`src/rtl/glyph_pkg.sv`:
```
// Shared types and constants for the glyph fetch stage and its shifter.
package glyph_pkg;

    typedef enum logic [1:0] {
        ST_IDLE = 2'd0,
        ST_READ = 2'd1,
        ST_WAIT = 2'd2
    } fetch_state_e;

    localparam int GLYPH_ROWS = 8;
    localparam int GLYPH_W    = 8;
    localparam int ADDR_W     = 8;

    function automatic logic [ADDR_W-1:0] glyph_addr(
        input logic [4:0] ch,
        input logic [2:0] row
    );
        return {ch, row};
    endfunction

endpackage

```
`src/rtl/glyph_shifter.sv`:
```
// One-byte holding buffer feeding an MSB-first pixel shifter.
// The buffer refills the shifter on the edge its last bit is consumed.
module glyph_shifter
    import glyph_pkg::*;
(
    input  logic               i_clk,
    input  logic               i_rst_n,
    input  logic               i_load,
    input  logic [GLYPH_W-1:0] i_load_data,
    input  logic               i_pix_en,
    output logic               o_buf_full,
    output logic               o_pix,
    output logic               o_pix_valid
);

    localparam int CNT_W = $clog2(GLYPH_W);

    logic [GLYPH_W-1:0] buf_q;
    logic               buf_full_q;
    logic [GLYPH_W-1:0] sh_q;
    logic [CNT_W-1:0]   cnt_q;
    logic               valid_q;

    logic consume;
    logic last;
    logic xfer;

    assign consume = i_pix_en & valid_q;
    assign last    = (cnt_q == '0);
    assign xfer    = buf_full_q & (~valid_q | (consume & last));

    always_ff @(posedge i_clk or negedge i_rst_n) begin
        if (!i_rst_n) begin
            buf_q      <= '0;
            buf_full_q <= 1'b0;
            sh_q       <= '0;
            cnt_q      <= '0;
            valid_q    <= 1'b0;
        end else begin
            if (i_load) begin
                buf_q      <= i_load_data;
                buf_full_q <= 1'b1;
            end else if (xfer) begin
                buf_full_q <= 1'b0;
            end
            if (xfer) begin
                sh_q    <= buf_q;
                cnt_q   <= CNT_W'(GLYPH_W - 1);
                valid_q <= 1'b1;
            end else if (consume) begin
                sh_q  <= {sh_q[GLYPH_W-2:0], 1'b0};
                cnt_q <= cnt_q - 1'b1;
                if (last)
                    valid_q <= 1'b0;
            end
        end
    end

    assign o_buf_full  = buf_full_q;
    assign o_pix       = valid_q & sh_q[GLYPH_W-1];
    assign o_pix_valid = valid_q;

endmodule

```
`src/rtl/glyph_fetch.sv`:
```
// Glyph fetch stage: one ROM read per request, byte serialised as pixels.
// Optional WAIT timeout enabled by GLYPH_FETCH_TIMEOUT_EN.
module glyph_fetch
    import glyph_pkg::*;
#(
    parameter int TIMEOUT_CYCLES = 255
) (
    input  logic              i_clk,
    input  logic              i_rst_n,
    input  logic              i_req,
    input  logic [4:0]        i_char,
    input  logic [2:0]        i_row,
    output logic              o_ready,
    output logic              o_rom_read,
    output logic [ADDR_W-1:0] o_rom_addr,
    input  logic [7:0]        i_rom_data,
    input  logic              i_rom_valid,
    input  logic              i_pix_en,
    output logic              o_pix,
    output logic              o_pix_valid,
    output logic              o_timeout
);

    fetch_state_e state_q;
    fetch_state_e state_d;

    logic [ADDR_W-1:0]  addr_q;
    logic               buf_full;
    logic               capture;
    logic [GLYPH_W-1:0] cap_data;
    logic               accept;

    assign o_ready    = (state_q == ST_IDLE) & ~buf_full;
    assign accept     = i_req & o_ready;
    assign o_rom_read = (state_q == ST_READ);
    assign o_rom_addr = addr_q;

`ifdef GLYPH_FETCH_TIMEOUT_EN
    localparam int TW = $clog2(TIMEOUT_CYCLES + 1);

    logic [TW-1:0] wait_cnt_q;
    logic          fire;
    logic          timeout_q;

    assign fire = (state_q == ST_WAIT) & ~i_rom_valid
                & (wait_cnt_q == TW'(TIMEOUT_CYCLES - 1));

    always_ff @(posedge i_clk or negedge i_rst_n) begin
        if (!i_rst_n) begin
            wait_cnt_q <= '0;
            timeout_q  <= 1'b0;
        end else begin
            timeout_q <= fire;
            if (state_q != ST_WAIT)
                wait_cnt_q <= '0;
            else
                wait_cnt_q <= wait_cnt_q + 1'b1;
        end
    end

    assign o_timeout = timeout_q;
`else
    assign o_timeout = 1'b0;
`endif

    always_comb begin
        state_d  = state_q;
        capture  = 1'b0;
        cap_data = i_rom_data;
        unique case (state_q)
            ST_IDLE: if (accept) state_d = ST_READ;
            ST_READ: state_d = ST_WAIT;
            ST_WAIT: begin
                if (i_rom_valid) begin
                    capture = 1'b1;
                    state_d = ST_IDLE;
                end
`ifdef GLYPH_FETCH_TIMEOUT_EN
                // abandoned read leaves a blank row so the line stays aligned
                else if (fire) begin
                    capture  = 1'b1;
                    cap_data = '0;
                    state_d  = ST_IDLE;
                end
`endif
            end
            default: state_d = ST_IDLE;
        endcase
    end

    always_ff @(posedge i_clk or negedge i_rst_n) begin
        if (!i_rst_n) begin
            state_q <= ST_IDLE;
            addr_q  <= '0;
        end else begin
            state_q <= state_d;
            if (accept)
                addr_q <= glyph_addr(i_char, i_row);
        end
    end

    glyph_shifter u_shifter (
        .i_clk       (i_clk),
        .i_rst_n     (i_rst_n),
        .i_load      (capture),
        .i_load_data (cap_data),
        .i_pix_en    (i_pix_en),
        .o_buf_full  (buf_full),
        .o_pix       (o_pix),
        .o_pix_valid (o_pix_valid)
    );

endmodule
```
`config.mk`:
```
export PLATFORM = asap7
export DESIGN_NAME = glyph_fetch
export DESIGN_NICKNAME = d
export VERILOG_FILES = /design/src/rtl/glyph_pkg.sv /design/src/rtl/glyph_shifter.sv /design/src/rtl/glyph_fetch.sv
export SDC_FILE = /design/constraint.sdc
export NUM_CORES = 1
export LEC_CHECK = 0
export ABC_AREA = 1
export BUFFER_PORTS_ARGS = -buffer_cell BUFx2_ASAP7_75t_R
export CORE_UTILIZATION = 40
export CORNER = BC
export CTS_BUF_LIST = BUFx4_ASAP7_75t_R BUFx8_ASAP7_75t_R
export DETAILED_ROUTE_END_ITERATION = 8
export SYNTH_ARGS = -nofsm -noshare
export SYNTH_HDL_FRONTEND = slang
export SYNTH_SLANG_ARGS = --single-unit
```
`constraint.sdc`:
```
# times in ps, capacitances in fF
create_clock -name i_clk -period 410 [get_ports i_clk]
set_clock_uncertainty 15 [all_clocks]
set_input_delay 82 -clock i_clk [delete_from_list [all_inputs] [get_ports i_clk]]
set_output_delay 82 -clock i_clk [all_outputs]
set_load 5 [all_outputs]
```
== Word-level counts from Yosys, hierarchy flattened ==
Index checks and enable logic that the tools add are counted.
Word-level totals
  flip-flop bits (word level): 31
  word-level logic and storage cells: 42
Operators by class
  add/subtract/negate cells: 1
  equality and inequality tests: 4
  muxes and demuxes: 14
  bitwise logic cells: 9
  reductions and logical operators: 7
Operators by type and width (count)
  2-to-1 mux 8 bit: 2
  2-to-1 mux 1 bit: 7
  AND 1 bit: 6
  2-to-1 mux 3 bit: 2
  case mux 2 bit (3 select lines): 1
  nonzero test 2 bit: 3
  2-to-1 mux 2 bit: 2
  inequality test 2 bit, second input constant: 2
  AND reduction 2 bit: 2
  zero test 3 bit: 1
  subtractor 3 x 1 -> 3 bit, second input constant: 1
  == test 2 x 1 -> 1 bit, second input constant: 1
  == test 2 bit, second input constant: 1
  zero test 2 bit: 1
  inverter 1 bit: 2
  bitwise OR 1 bit: 1

== Longest topological paths before layout ==
Gate-level depths: netlist of the first run.
  word-level depth: 6
  depth in mapped cells: 7
  gate-level depth less buffers: 6

== Hierarchy ==
A second synthesis of the first run with hierarchy kept.
Unflattened totals
  cell total of the unflattened synthesis: 165
  area, all modules: 24.363 um^2
By module, submodules not included
  glyph_shifter: times used 1, cells each 107, area each 15.848 um^2, sequential area each 7.961 um^2
  glyph_fetch: times used 1, cells each 58, area each 8.515 um^2, sequential area each 3.791 um^2

== Least setup slack after synthesis of the first run ==
No wires, ideal clock.
  path kind: input port to flip-flop
  start: input port i_pix_en
  end: register u_shifter.sh_q[2]
  setup time: 15.1 ps
  arrival time: 164.0 ps
  required time: 379.9 ps
  path slack: 215.9 ps
  stages: 7
  path buffers: 2
  cell sequence: NAND2x1 -> OAI21x1 -> BUFx6f -> NAND2x2 -> BUFx6f -> AOI21x1 -> AOI21x1
Between the ends
  longest elaborated chain between the ends: 5
RTL lines
  from (decl): line glyph_fetch.sv:18  | input logic i_pix_en,
  AND 1 bit (*): line glyph_shifter.sv:28  | assign consume = i_pix_en & valid_q;
  AND 1 bit: line glyph_shifter.sv:30  | assign xfer = buf_full_q & (~valid_q | (consume & last));
  bitwise OR 1 bit: line glyph_shifter.sv:30
  AND 1 bit: line glyph_shifter.sv:30
  2-to-1 mux 8 bit / nonzero test 2 bit (equally long branches)
  to (signal assigned): line glyph_shifter.sv:47  | sh_q <= buf_q;
  to (signal assigned): line glyph_shifter.sv:51  | sh_q <= {sh_q[GLYPH_W-2:0], 1'b0};
  to (decl): line glyph_shifter.sv:20  | logic [GLYPH_W-1:0] sh_q;
Mark *: on every way between the ends. The rest lies on a longest branch, timed or not.
A chain may end at the register's enable or synchronous reset.

== Final worst setup path of the first run ==
  start: register u_shifter.buf_full_q, in the netlist u_shifter.o_buf_full
  end: output port o_ready
Between the ends
  longest elaborated chain between the ends: 2
RTL lines
  from (decl): line glyph_shifter.sv:19  | logic buf_full_q;
  from (signal assigned): line glyph_shifter.sv:35  | buf_full_q <= 1'b0;
  from (signal assigned): line glyph_shifter.sv:42  | buf_full_q <= 1'b1;
  from (signal assigned): line glyph_shifter.sv:44  | buf_full_q <= 1'b0;
  inverter 1 bit: line glyph_fetch.sv:33  | assign o_ready = (state_q == ST_IDLE) & ~buf_full;
  AND 1 bit: line glyph_fetch.sv:33
  to (decl): line glyph_fetch.sv:13  | output logic o_ready,
Every way passes these cells.

==> results of run 1 <==
==> worst register-to-register path: cells and delay by family, from the launching register on <==
family | cells | stage delay [ps]
simple gates | 2 | 68
compound gates | 3 | 61
flops | 1 | 53
==> metrics by stage <==
step	worst slack, ps	hold WS (ps)	instance area [sq um]
5_1_grt	166.1	23.98	28.34
6_report	170.5	23.13	28.34
4_1_cts	168.9	23.45	28.34
3_5_place_dp	167.9	23.16	27.60
2_1_floorplan	215.9	21.90	24.64
3_3_place_gp	171.1	22.95	27.60
==> cell families (layout without fill, tap and decap cells) <==
family	Yosys count	after routing	synth area share, %
compound gates	36	36	16.75
xor+xnor	1	1	0.7500
buf+inv	34	66	9.688
flops	31	31	50.38
other cells	2	32	0.3750
simple gates	48	48	22.06
==> worst paths after layout <==
kind | depth (start not counted) | to | startpoint
max | 2 | o_ready | u_shifter.o_buf_full$_DFFE_PN0P_
min | 1 | o_rom_addr[5]$_DFFE_PN0P_ | o_rom_addr[5]$_DFFE_PN0P_
max reg2reg | 5 | u_shifter.sh_q[2]$_DFFE_PN0P_ | u_shifter.cnt_q[0]$_DFFE_PN0P_
min reg2reg | 1 | o_rom_addr[5]$_DFFE_PN0P_ | o_rom_addr[5]$_DFFE_PN0P_
max in group asynchronous | 1 | u_shifter.sh_q[4]$_DFFE_PN0P_ | i_rst_n
min in group asynchronous | 1 | o_rom_addr[1]$_DFFE_PN0P_ | i_rst_n
==> metal layers <==
layer	share of wire, %	vias to the layer above	GRT usage [%]	wire length, um
M7	0	-	0	0
M6	0	0	0	0
M5	7.0	0	2.933	24
M4	7.0	27	2.537	24
M3	47	62	9.672	163
M2	38	731	10.77	132
M1	-	556	-	-
==> registers in the layout, summed over array words and instances (netlist names) <==
signal / flops
u_shifter.sh_q: 8
state_q: 2
o_rom_addr: 8
u_shifter.buf_q: 8
u_shifter.o_buf_full: 1
u_shifter.cnt_q: 3
u_shifter.o_pix_valid: 1
==> final cells by class <==
type | instances | area (sq um) | share of cell area (%)
multi-input combinational | 85 | 9.229 | 32.56
clock inverter | 1 | 0.05832 | 0.2058
clock buffer | 6 | 0.6853 | 2.418
inverter | 27 | 1.312 | 4.630
tap | 54 | 1.575 | 5.556
sequential | 31 | 11.75 | 41.46
timing repair buffer | 32 | 2.333 | 8.230
tie | 32 | 1.400 | 4.938
==> layout by cell type, fill, tap and decap left out <==
| cell type | netlist | final |
|---|---|---|
| BUFx2 | 1 | 32 |
| DFFASRHQNx1 | 31 | 31 |
| TIEHIx1 | 1 | 31 |
| INVx1 | 24 | 24 |
| NOR2x1 | 17 | 17 |
| AOI21x1 | 14 | 14 |
| NAND2x1 | 11 | 11 |
| AO21x1 | 11 | 11 |
| OAI21x1 | 10 | 10 |
| NAND3x1 | 8 | 8 |
| NAND2x2 | 6 | 6 |
| BUFx4 | 0 | 5 |
| AND2x2 | 2 | 2 |
| AND3x1 | 2 | 2 |
| INVx3 | 1 | 1 |
| AND3x2 | 1 | 1 |
| INVx5 | 1 | 1 |
| INVx4 | 1 | 1 |
| XNOR2x1 | 1 | 1 |
| OR2x2 | 1 | 1 |
| OAI22x1 | 1 | 1 |
| TIELOx1 | 1 | 1 |
| BUFx8 | 0 | 1 |
| INVx2 | 0 | 1 |
==> power groups by stage <==
stage	registers, mW	clock network [mW]	logic, mW
after floorplan	0.235	0	0.245
after global placement	0.239	0	0.268
after detailed placement	0.241	0	0.272
after CTS	0.238	0.0790	0.272
after global routing	0.241	0.0822	0.284
final	0.237	0.0773	0.269
==> flow_metrics.tcl, run 1 <==
set metrics [dict create \
    ys_ff_latch 31 \
    combinationalPowerShare_pct 46.2 \
    fin_crit_ps 239.5 \
    synth_most_common_cell "DFFASRHQNx1" \
    antennaDiodeCount 0 \
    setup_viol 0 \
    crit_fanout 3 \
    crit_type "flop to output pin" \
    layout_worst_path_cycle_share_pct 58.42 \
    drt-wirelength-per-cell_um 1.287 \
    total_power_uw 583.4 \
    grtUsageTotal_pct 5.227 \
    status "complete, no violations" \
    maxCapViolations 0 \
    cts_root_buf "BUFx4" \
    power_switching_uw 248.8 \
    syn2layout_area_growth_pct 21.50 \
    critical-path-max-stage-delay_ps 57 \
    vias 1376 \
    synthFlopType "DFFASRHQNx1" \
    yosysTopAreaCellShare_pct 50.37 \
    yosysTopAreaCell "DFFASRHQNx1" \
    final_core_util_pct 51.43 \
    r2r_setup_slack_ps 199 \
    drc 0 \
    final_antenna_net_count 0 \
    relSlewSlack_pct 67.87 \
    dr.pass1.iters 3 \
    cp_cell_sequence "AND3x2 -> BUFx2" \
    ys_top_cells_by_area "DFFASRHQNx1 (50%), AOI21x1 (7.0%), NOR2x1 (6.4%), NAND3x1 (5.5%), OAI21x1 (5.0%)" \
    yosys_warnings 1 \
    final_nets 235 \
    grt_pass1_wl_um 595 \
    clk_pin_slew_worst_paths_ps 14 \
    hold_buffers 0 \
    clock_path_buffers 2 \
    post-place-cells 261 \
    grt_overflow 0 \
    yosysSeqAreaShare_pct 50.38 \
    worst_slew_pin_slew_ps 102.8 \
    clkPwrFrac_pct 13.3 \
    cts_tree "done" \
    critical_path_required_ps 313 \
    die-height_um 9.636 \
    viasPerCell 5.134 \
    grt_max_degree 32 \
    coreArea_sq_um 55.11 \
    powerDensity_nw_per_um2 20580 \
    die_x_um 9.636 \
    drt-total-wl_um 345 \
    ys_types 24 \
    worstSkewPairLatency_ps 40 \
    cts_setup_buffers 0 \
    pin_count 34 \
    p_int_uw 334.6 \
    crit_family "flip-flops" \
    hold_class "flop to flop" \
    io_buffers 32 \
    avgSynthCellArea_sq_um 0.1535 \
    num_rows 27 \
    grt_pass1_vias 1423 \
    setup.worst_path.start_class "flop" \
    tns_ps 0 \
    switching_share_pct 42.65 \
    ir_drop_uv 2847 \
    grt_setup_unrepaired "no" \
    fmax_ghz 4.175 \
    htreeDepth 2 \
    arrival_ps 143 \
    cpMaxStageDelayCell "DFFASRHQNx1" \
    drt_iter0_markers 25 \
    finalHoldViolations 0 \
    die_area_sq_um 92.85 \
    crit_buf_inv 1 \
    crit_path_end_kind "output pin" \
    synth_cells 152 \
    drive_above_1_share_pct 24.30 \
    place_congestion 0.5216 \
    fin_cells 268 \
    drv_slew 0 \
    cts_num_sinks 31 \
    synth-async-reset-ratio_pct 100.0 \
    numCtsBuffers 5 \
    start_util_pct 42.33 \
    cts_resized 0 \
    power_leakage_nw 12.26 \
    yosys-top-cells-count "DFFASRHQNx1 (31), INVx1 (24), NOR2x1 (17)" \
    dp_hpwl_um 275.2 \
    n_fill_cell 307 \
    sequentialPowerShare_pct 40.6 \
    synth_area_sq_um 23.33 \
]
(Power assumes the default switching activity.)
==> inputs of run 2 (changes only) <==
--- a/config.mk
+++ b/config.mk
@@ -5,7 +5,7 @@
 export SDC_FILE = /design/constraint.sdc
 export NUM_CORES = 1
 export LEC_CHECK = 0
-export ABC_AREA = 1
+export ABC_AREA = 0
 export BUFFER_PORTS_ARGS = -buffer_cell BUFx2_ASAP7_75t_R
 export CORE_UTILIZATION = 40
 export CORNER = BC
==> constraint.sdc (replaced) <==
# times in ps, capacitances in fF
create_clock -name i_clk -period 240 [get_ports i_clk]
set_clock_uncertainty 15 [all_clocks]
set_input_delay 48 -clock i_clk [delete_from_list [all_inputs] [get_ports i_clk]]
set_output_delay 48 -clock i_clk [all_outputs]
set_load 5 [all_outputs]
==> run 2 against run 1 <==
Net effect: combinational power is 45% higher; hold slack worse by 19 ps; count of clock-buffer cells in the layout is 1 higher; sequential power is 74% higher; critical endpoint is now o_pix_valid; largest power group is now sequential cells; highest routed layer unchanged.
==> flow_metrics.tcl, run 2 <==
set metrics [dict create \
    p_int_uw 599.9 \
    wl_m2_um 123 \
    coreArea_sq_um 50.04 \
    r2r-end "u_shifter.sh_q[2]$_DFFE_PN0P_" \
    post-place-cells 237 \
    layout_setup_ws_ps 24.33 \
    synth_most_common_cell "DFFASRHQNx1" \
    cp_cell_sequence "INVx1 -> BUFx2" \
    ir_drop_uv 5600 \
    fin_cells 245 \
    yosysTopAreaCell "DFFASRHQNx1" \
    dr.pass1.iters 2 \
    syn2layout_area_growth_pct 26.16 \
    combinationalPowerShare_pct 40.7 \
    whs_path_depth 2 \
    antennaDiodeCount 0 \
    crit_fanout 8 \
    maxCapViolations 0 \
    final_cell_mix "BUFx2 (32), DFFASRHQNx1 (31), TIEHIx1 (31)" \
    die_area_sq_um 84.62 \
    r2r_setup_slack_ps 54 \
    status "complete, no violations" \
    worstSkewPairLatency_ps 40 \
    grt_setup_unrepaired "no" \
    io_buffers 32 \
    power_leakage_nw 11.23 \
    clk_pin_slew_worst_paths_ps 15 \
    synth_area_sq_um 20.73 \
    crit_buf_inv 2 \
    grt_pass1_wl_um 586 \
    cts_setup_buffers 0 \
    yosysTopAreaCellShare_pct 56.68 \
    dp_hpwl_um 256.9 \
    crit_type "flop to output pin" \
    place_congestion 0.5279 \
    yosys-top-cells-count "DFFASRHQNx1 (31), AO21x1 (16), INVx1 (16), NOR2x1 (16), AO32x1 (8)" \
    routed-wl-m4_um 27 \
    hold_buffers 0 \
    dp_slack_ps 54.00 \
    final_antenna_net_count 0 \
    rr_startpoint "u_shifter.o_pix_valid$_DFFE_PN0P_" \
    hold_class "input port to flop" \
    powerDensity_nw_per_um2 36670 \
    fin_crit_ps 215.7 \
    pin_count 34 \
    setup_viol 0 \
    drive_above_1_share_pct 27.46 \
    avgSynthCellArea_sq_um 0.1620 \
    worst_slew_pin_slew_ps 107.3 \
    multiInputGateArea_sq_um 7.421 \
    synth_cells 128 \
    viasPerCell 5.380 \
    final-seq-area_sq_um 11.75 \
    arrival_ps 153 \
    setup.worst_path.start_class "flop" \
    final_nets 213 \
    ys_ff_latch 31 \
    crit_family "flip-flops" \
    tns_ps 0 \
    cts_num_sinks 31 \
    grt_pass1_vias 1322 \
    top_layer_used "M5" \
    holdPathEnd "u_shifter.buf_q[6]$_DFFE_PN0P_" \
    cts_resized 0 \
    yosys_warnings 1 \
    drt-wirelength-per-cell_um 1.367 \
    clkPwrFrac_pct 16.3 \
    die-height_um 9.199 \
    synthFlopType "DFFASRHQNx1" \
    start_util_pct 41.43 \
    final_core_util_pct 52.27 \
    num_rows 26 \
    switching_share_pct 37.45 \
    layout_worst_path_cycle_share_pct 89.86 \
    numCtsBuffers 5 \
    drc 0 \
    die_x_um 9.199 \
    min-delay-start "i_rom_data[6]" \
    relSlewSlack_pct 66.48 \
    clock_path_buffers 2 \
    drv_slew 0 \
    sequentialPowerShare_pct 43.0 \
    crit_path_end_kind "output pin" \
    critical-path-max-stage-delay_ps 65 \
    critical_path_required_ps 177 \
    cts_tree "done" \
    drt_iter0_markers 33 \
    n_fill_cell 287 \
    grt_max_degree 32 \
    ys_top_cells_by_area "DFFASRHQNx1 (57%), AO21x1 (6.8%), NOR2x1 (6.8%), AO32x1 (4.5%), AOI21x1 (3.9%)" \
    vias 1318 \
    htreeDepth 2 \
    grt_overflow 0 \
    finalHoldViolations 0 \
    ff2ff_path_depth 4 \
    m3_length_um 164 \
    grtUsageTotal_pct 5.292 \
    whs_ps 4.413 \
    power_switching_uw 359.2 \
    yosysSeqAreaShare_pct 56.68 \
    cts_root_buf "BUFx4" \
    fmax_ghz 4.637 \
    ys_types 28 \
    layout_commonest_cell "BUFx2" \
    cpMaxStageDelayCell "DFFASRHQNx1" \
    drt-total-wl_um 335 \
    synth-async-reset-ratio_pct 100.0 \
]
==> run 2: changes by cell type after synthesis, moves of 5 or more <==
cell     before  now
NAND2x1      11    4
NAND2x2       6    0
INVx1        24   16
AO21x1       11   16
AO32x1        0    8
NAND3x1       8    0
OAI21x1      10    4
AOI21x1      14    7
==> run 2: through the flow <==
stage | area [sq um] | power [mW]
floorplan | 22.05 | 0.7545
global placement | 25.21 | 0.8044
detailed placement | 25.21 | 0.8116
CTS | 26.16 | 0.9676
global route | 26.16 | 0.9962
finish | 26.16 | 0.9591
==> run 2: cells by family (layout without fill, tap and decap cells) <==
logic type / Yosys count / after routing / synth area share [%]
XOR/XNOR: 1 / 1 / 0.8439
AO/OA/AOI/OAI: 38 / 38 / 19.20
other: 2 / 32 / 0.4219
AND/OR/NAND/NOR: 34 / 34 / 15.75
flip-flops: 31 / 31 / 56.68
buffers and inverters: 22 / 57 / 7.103
==> run 2: routing by layer <==
metal	vias to the layer above	track usage, %
M3	69	10.14
M5	0	2.186
M6	0	0
M1	516	-
M2	707	11.21
M4	26	2.473
M7	-	0
==> run 2: power by group through the flow <==
stage,clock [mW],combinational [mW],sequential (mW)
2_1_floorplan,0,0.356,0.399
3_3_place_gp,0,0.388,0.416
3_5_place_dp,0,0.393,0.418
4_1_cts,0.160,0.394,0.413
5_1_grt,0.166,0.412,0.419
6_report,0.156,0.391,0.412
==> run 2: worst max path at each step <==
stage / to / slack [ps] / startpoint / depth (start not counted)
after CTS: o_ready / 23 / u_shifter.o_buf_full$_DFFE_PN0P_ / 2
after global placement: u_shifter.cnt_q[1]$_DFFE_PN0P_ / 55 / i_pix_en / 5
after detailed placement: u_shifter.cnt_q[1]$_DFFE_PN0P_ / 54 / i_pix_en / 5
final: o_pix_valid / 24 / u_shifter.o_pix_valid$_DFFE_PN0P_ / 2
after global routing: o_pix_valid / 17 / u_shifter.o_pix_valid$_DFFE_PN0P_ / 2
after floorplan: u_shifter.cnt_q[1]$_DFFE_PN0P_ / 73 / u_shifter.cnt_q[2]$_DFFE_PN0P_ / 4
==> run 2: final cells by class <==
class	count	share of cell area [%]
Timing Repair Buffer	33	9.253
Tap cell	52	5.797
Sequential cell	31	44.93
Tie cell	32	5.351
Clock inverter	1	0.3344
Multi-Input combinational cell	73	28.37
Clock buffer	7	3.289
Inverter	16	2.676
==> inputs of run 3 (changes only) <==
--- a/config.mk
+++ b/config.mk
@@ -13,4 +13,6 @@
 export DETAILED_ROUTE_END_ITERATION = 8
 export SYNTH_ARGS = -nofsm -noshare
 export SYNTH_HDL_FRONTEND = slang
+export SYNTH_HIERARCHICAL = 1
+export SYNTH_MINIMUM_KEEP_SIZE = 0
 export SYNTH_SLANG_ARGS = --single-unit
==> run 3 against run 2 <==
Net effect: setup slack got worse by 17 ps; non-clock buffer count unchanged; first-iteration DRC count increased by 73%; final area increased by 4.2%; critical path depth increased by 2; critical path type unchanged; largest cell class unchanged.
==> flow_metrics.tcl, run 3 <==
set metrics [dict create \
    synth_fa_ha_area_share_pct 0 \
    whs_path_depth 2 \
    grtUsageTotal_pct 5.806 \
    drt_iter0_markers 57 \
    coreArea_sq_um 53.93 \
    critical_path_required_ps 177 \
    ys_top_cells_by_area "DFFASRHQNx1 (53%), AOI221x1 (6.4%), AND4x2 (5.2%), NOR2x1 (5.1%), OA21x2 (4.1%)" \
    rr_startpoint "u_shifter/o_pix_valid$_DFFE_PN0P_" \
    cts_num_sinks 31 \
    avgSynthCellArea_sq_um 0.1646 \
    synth-compound-area-share_pct 21.59 \
    synth-simple-area-share_pct 15.35 \
    design_area_sq_um 27.25 \
    synth_cells 135 \
    yosysSeqAreaShare_pct 52.89 \
    syn2layout_area_growth_pct 22.64 \
    die_area_sq_um 89.36 \
    grt_setup_unrepaired "no" \
    fin_crit_ps 232.6 \
    synth_most_common_cell "DFFASRHQNx1" \
    final_cell_mix "BUFx2 (32), DFFASRHQNx1 (31), TIEHIx1 (31)" \
    yosysTopAreaCell "DFFASRHQNx1" \
    grt_pass1_vias 1415 \
    fin_cells 249 \
    viasPerCell 5.884 \
    status "complete, no violations" \
    fmax_ghz 4.300 \
    arrival_ps 170 \
    pin_count 34 \
    min-delay-start "i_rom_data[1]" \
    setup.worst_path.start_class "flop" \
    tns_ps 0 \
    holdPathEnd "u_shifter/buf_q[1]$_DFFE_PN0P_" \
    yosys-top-cells-count "DFFASRHQNx1 (31), INVx1 (14), NOR2x1 (13)" \
    ir_drop_uv 5052 \
    crit_type "flop to output pin" \
    cts_root_buf "BUFx4" \
    drt-total-wl_um 389 \
    powerDensity_nw_per_um2 35450 \
    final_antenna_net_count 0 \
    r2r-end "u_shifter/sh_q[2]$_DFFE_PN0P_" \
    num_rows 27 \
    clock_path_buffers 2 \
    synth_comb_area_leader "compound AO/OA/AOI/OAI gates" \
    place_congestion 0.5100 \
    synth_area_sq_um 22.22 \
    htreeDepth 2 \
    die-height_um 9.453 \
    hold_class "input port to flop" \
    numCtsBuffers 5 \
    crit_fanout 9 \
    relSlewSlack_pct 68.82 \
    vias 1465 \
    antennaDiodeCount 0 \
    power_leakage_nw 11.72 \
    drc 0 \
    cts_tree "done" \
    yosysTopAreaCellShare_pct 52.89 \
    clk_pin_slew_worst_paths_ps 14 \
    io_buffers 32 \
    layout_commonest_cell "BUFx2" \
    drt-wirelength-per-cell_um 1.562 \
    finalHoldViolations 0 \
    yosys_warnings 33 \
    hold_buffers 0 \
    grt_max_degree 32 \
    setup_viol 0 \
    layout_worst_path_cycle_share_pct 96.90 \
    r2r_setup_slack_ps 63 \
    postPlaceCellArea_sq_um 26.27 \
    crit_path_end_kind "output pin" \
    dr.pass1.iters 2 \
    ys_ff_latch 31 \
    ys_types 27 \
    drive_above_1_share_pct 40.00 \
    final_nets 215 \
    synth-async-reset-ratio_pct 100.0 \
    maxCapViolations 0 \
    post-place-cells 241 \
    synth_xor_area_share_pct 0.7218 \
    grt_pass1_wl_um 647 \
    layout_setup_ws_ps 7.432 \
    dp_hpwl_um 287.9 \
    worstSkewPairLatency_ps 40 \
    synthFlopType "DFFASRHQNx1" \
    die_x_um 9.453 \
    start_util_pct 41.20 \
    drv_slew 0 \
    grt_overflow 0 \
    worst_slew_pin_slew_ps 99.77 \
    dp_slack_ps 42.29 \
    ff2ff_path_depth 3 \
]
run 3: changes by cell type in the layout (fill, tap and decap cells not counted), moves of 4 or more:
cell      change
AO32x1        -8
AOI221x1      +7
NAND2x1       -4
AO21x2        +7
AND4x2       +10
AO21x1        -6
AOI21x1       -5
OA21x2        +9
run 3: how the worst max path moves through the flow:
stage / start / end / slack (ps)
4_1_cts: u_shifter/o_buf_full$_DFFE_PN0P_ / o_ready / 7
3_3_place_gp: u_shifter/o_buf_full$_DFFE_PN0P_ / o_ready / 45
6_report: u_shifter/o_buf_full$_DFFE_PN0P_ / o_ready / 7
2_1_floorplan: u_shifter/o_buf_full$_DFFE_PN0P_ / o_ready / 64
3_5_place_dp: u_shifter/o_buf_full$_DFFE_PN0P_ / o_ready / 42
5_1_grt: u_shifter/o_buf_full$_DFFE_PN0P_ / o_ready / 0.09
run 3: final cells by class:
cell class,count,area (sq um)
Tap cell,54,1.575
Inverter,16,0.7727
Sequential cell,31,11.75
Timing Repair Buffer,33,2.420
Tie cell,32,1.400
Clock buffer,8,0.9623
Fill cell,305,26.68
Multi-Input combinational cell,75,8.369
run 3: logic make-up after synthesis:
family,after synthesis
AO/OA/AOI/OAI,40
flip-flops,31
other,3
buffers and inverters,26
AND/OR/NAND/NOR,34
XOR/XNOR,1
run 3: critical path: stages, from the launching register on:
cell	delay, ps
DFFASRHQNx1	51
INVx1	22
INVx2	17
AND2x2	20
BUFx2	19
run 3: repair_timing:
item / in CTS / in global routing
resized for setup: 1 / 0
setup buffers: 0 / 0
endpoints found under the setup margin: 1 / 0
run 3: stage by stage:
step,total power [mW],util [%],hold slack (ps)
2_1_floorplan,0.7545,-,16.10
5_1_grt,1.001,50.53,2.363
6_report,0.9660,50.53,3.802
3_3_place_gp,0.8029,48.72,26.30
4_1_cts,0.9728,50.53,3.276
3_5_place_dp,0.8116,48.72,26.62
run 3: layer usage:
layer	global-route usage [%]	part of all wire, %	up-vias	routed length (um)
M1	-	-	545	-
M2	12.77	39	828	150
M3	10.73	48	63	187
M4	2.498	6.2	29	24
M5	2.658	6.7	0	26
M6	0	0	0	0
M7	0	0	-	0
run 3: where the power goes:
part           total [mW]  leakage, nW  switching [mW]  internal [mW]
sequential          0.401         3.62          0.0777          0.323
combinational       0.404         7.35           0.218          0.186
clock               0.161        0.761          0.0641         0.0967
total               0.966         11.7           0.360          0.606
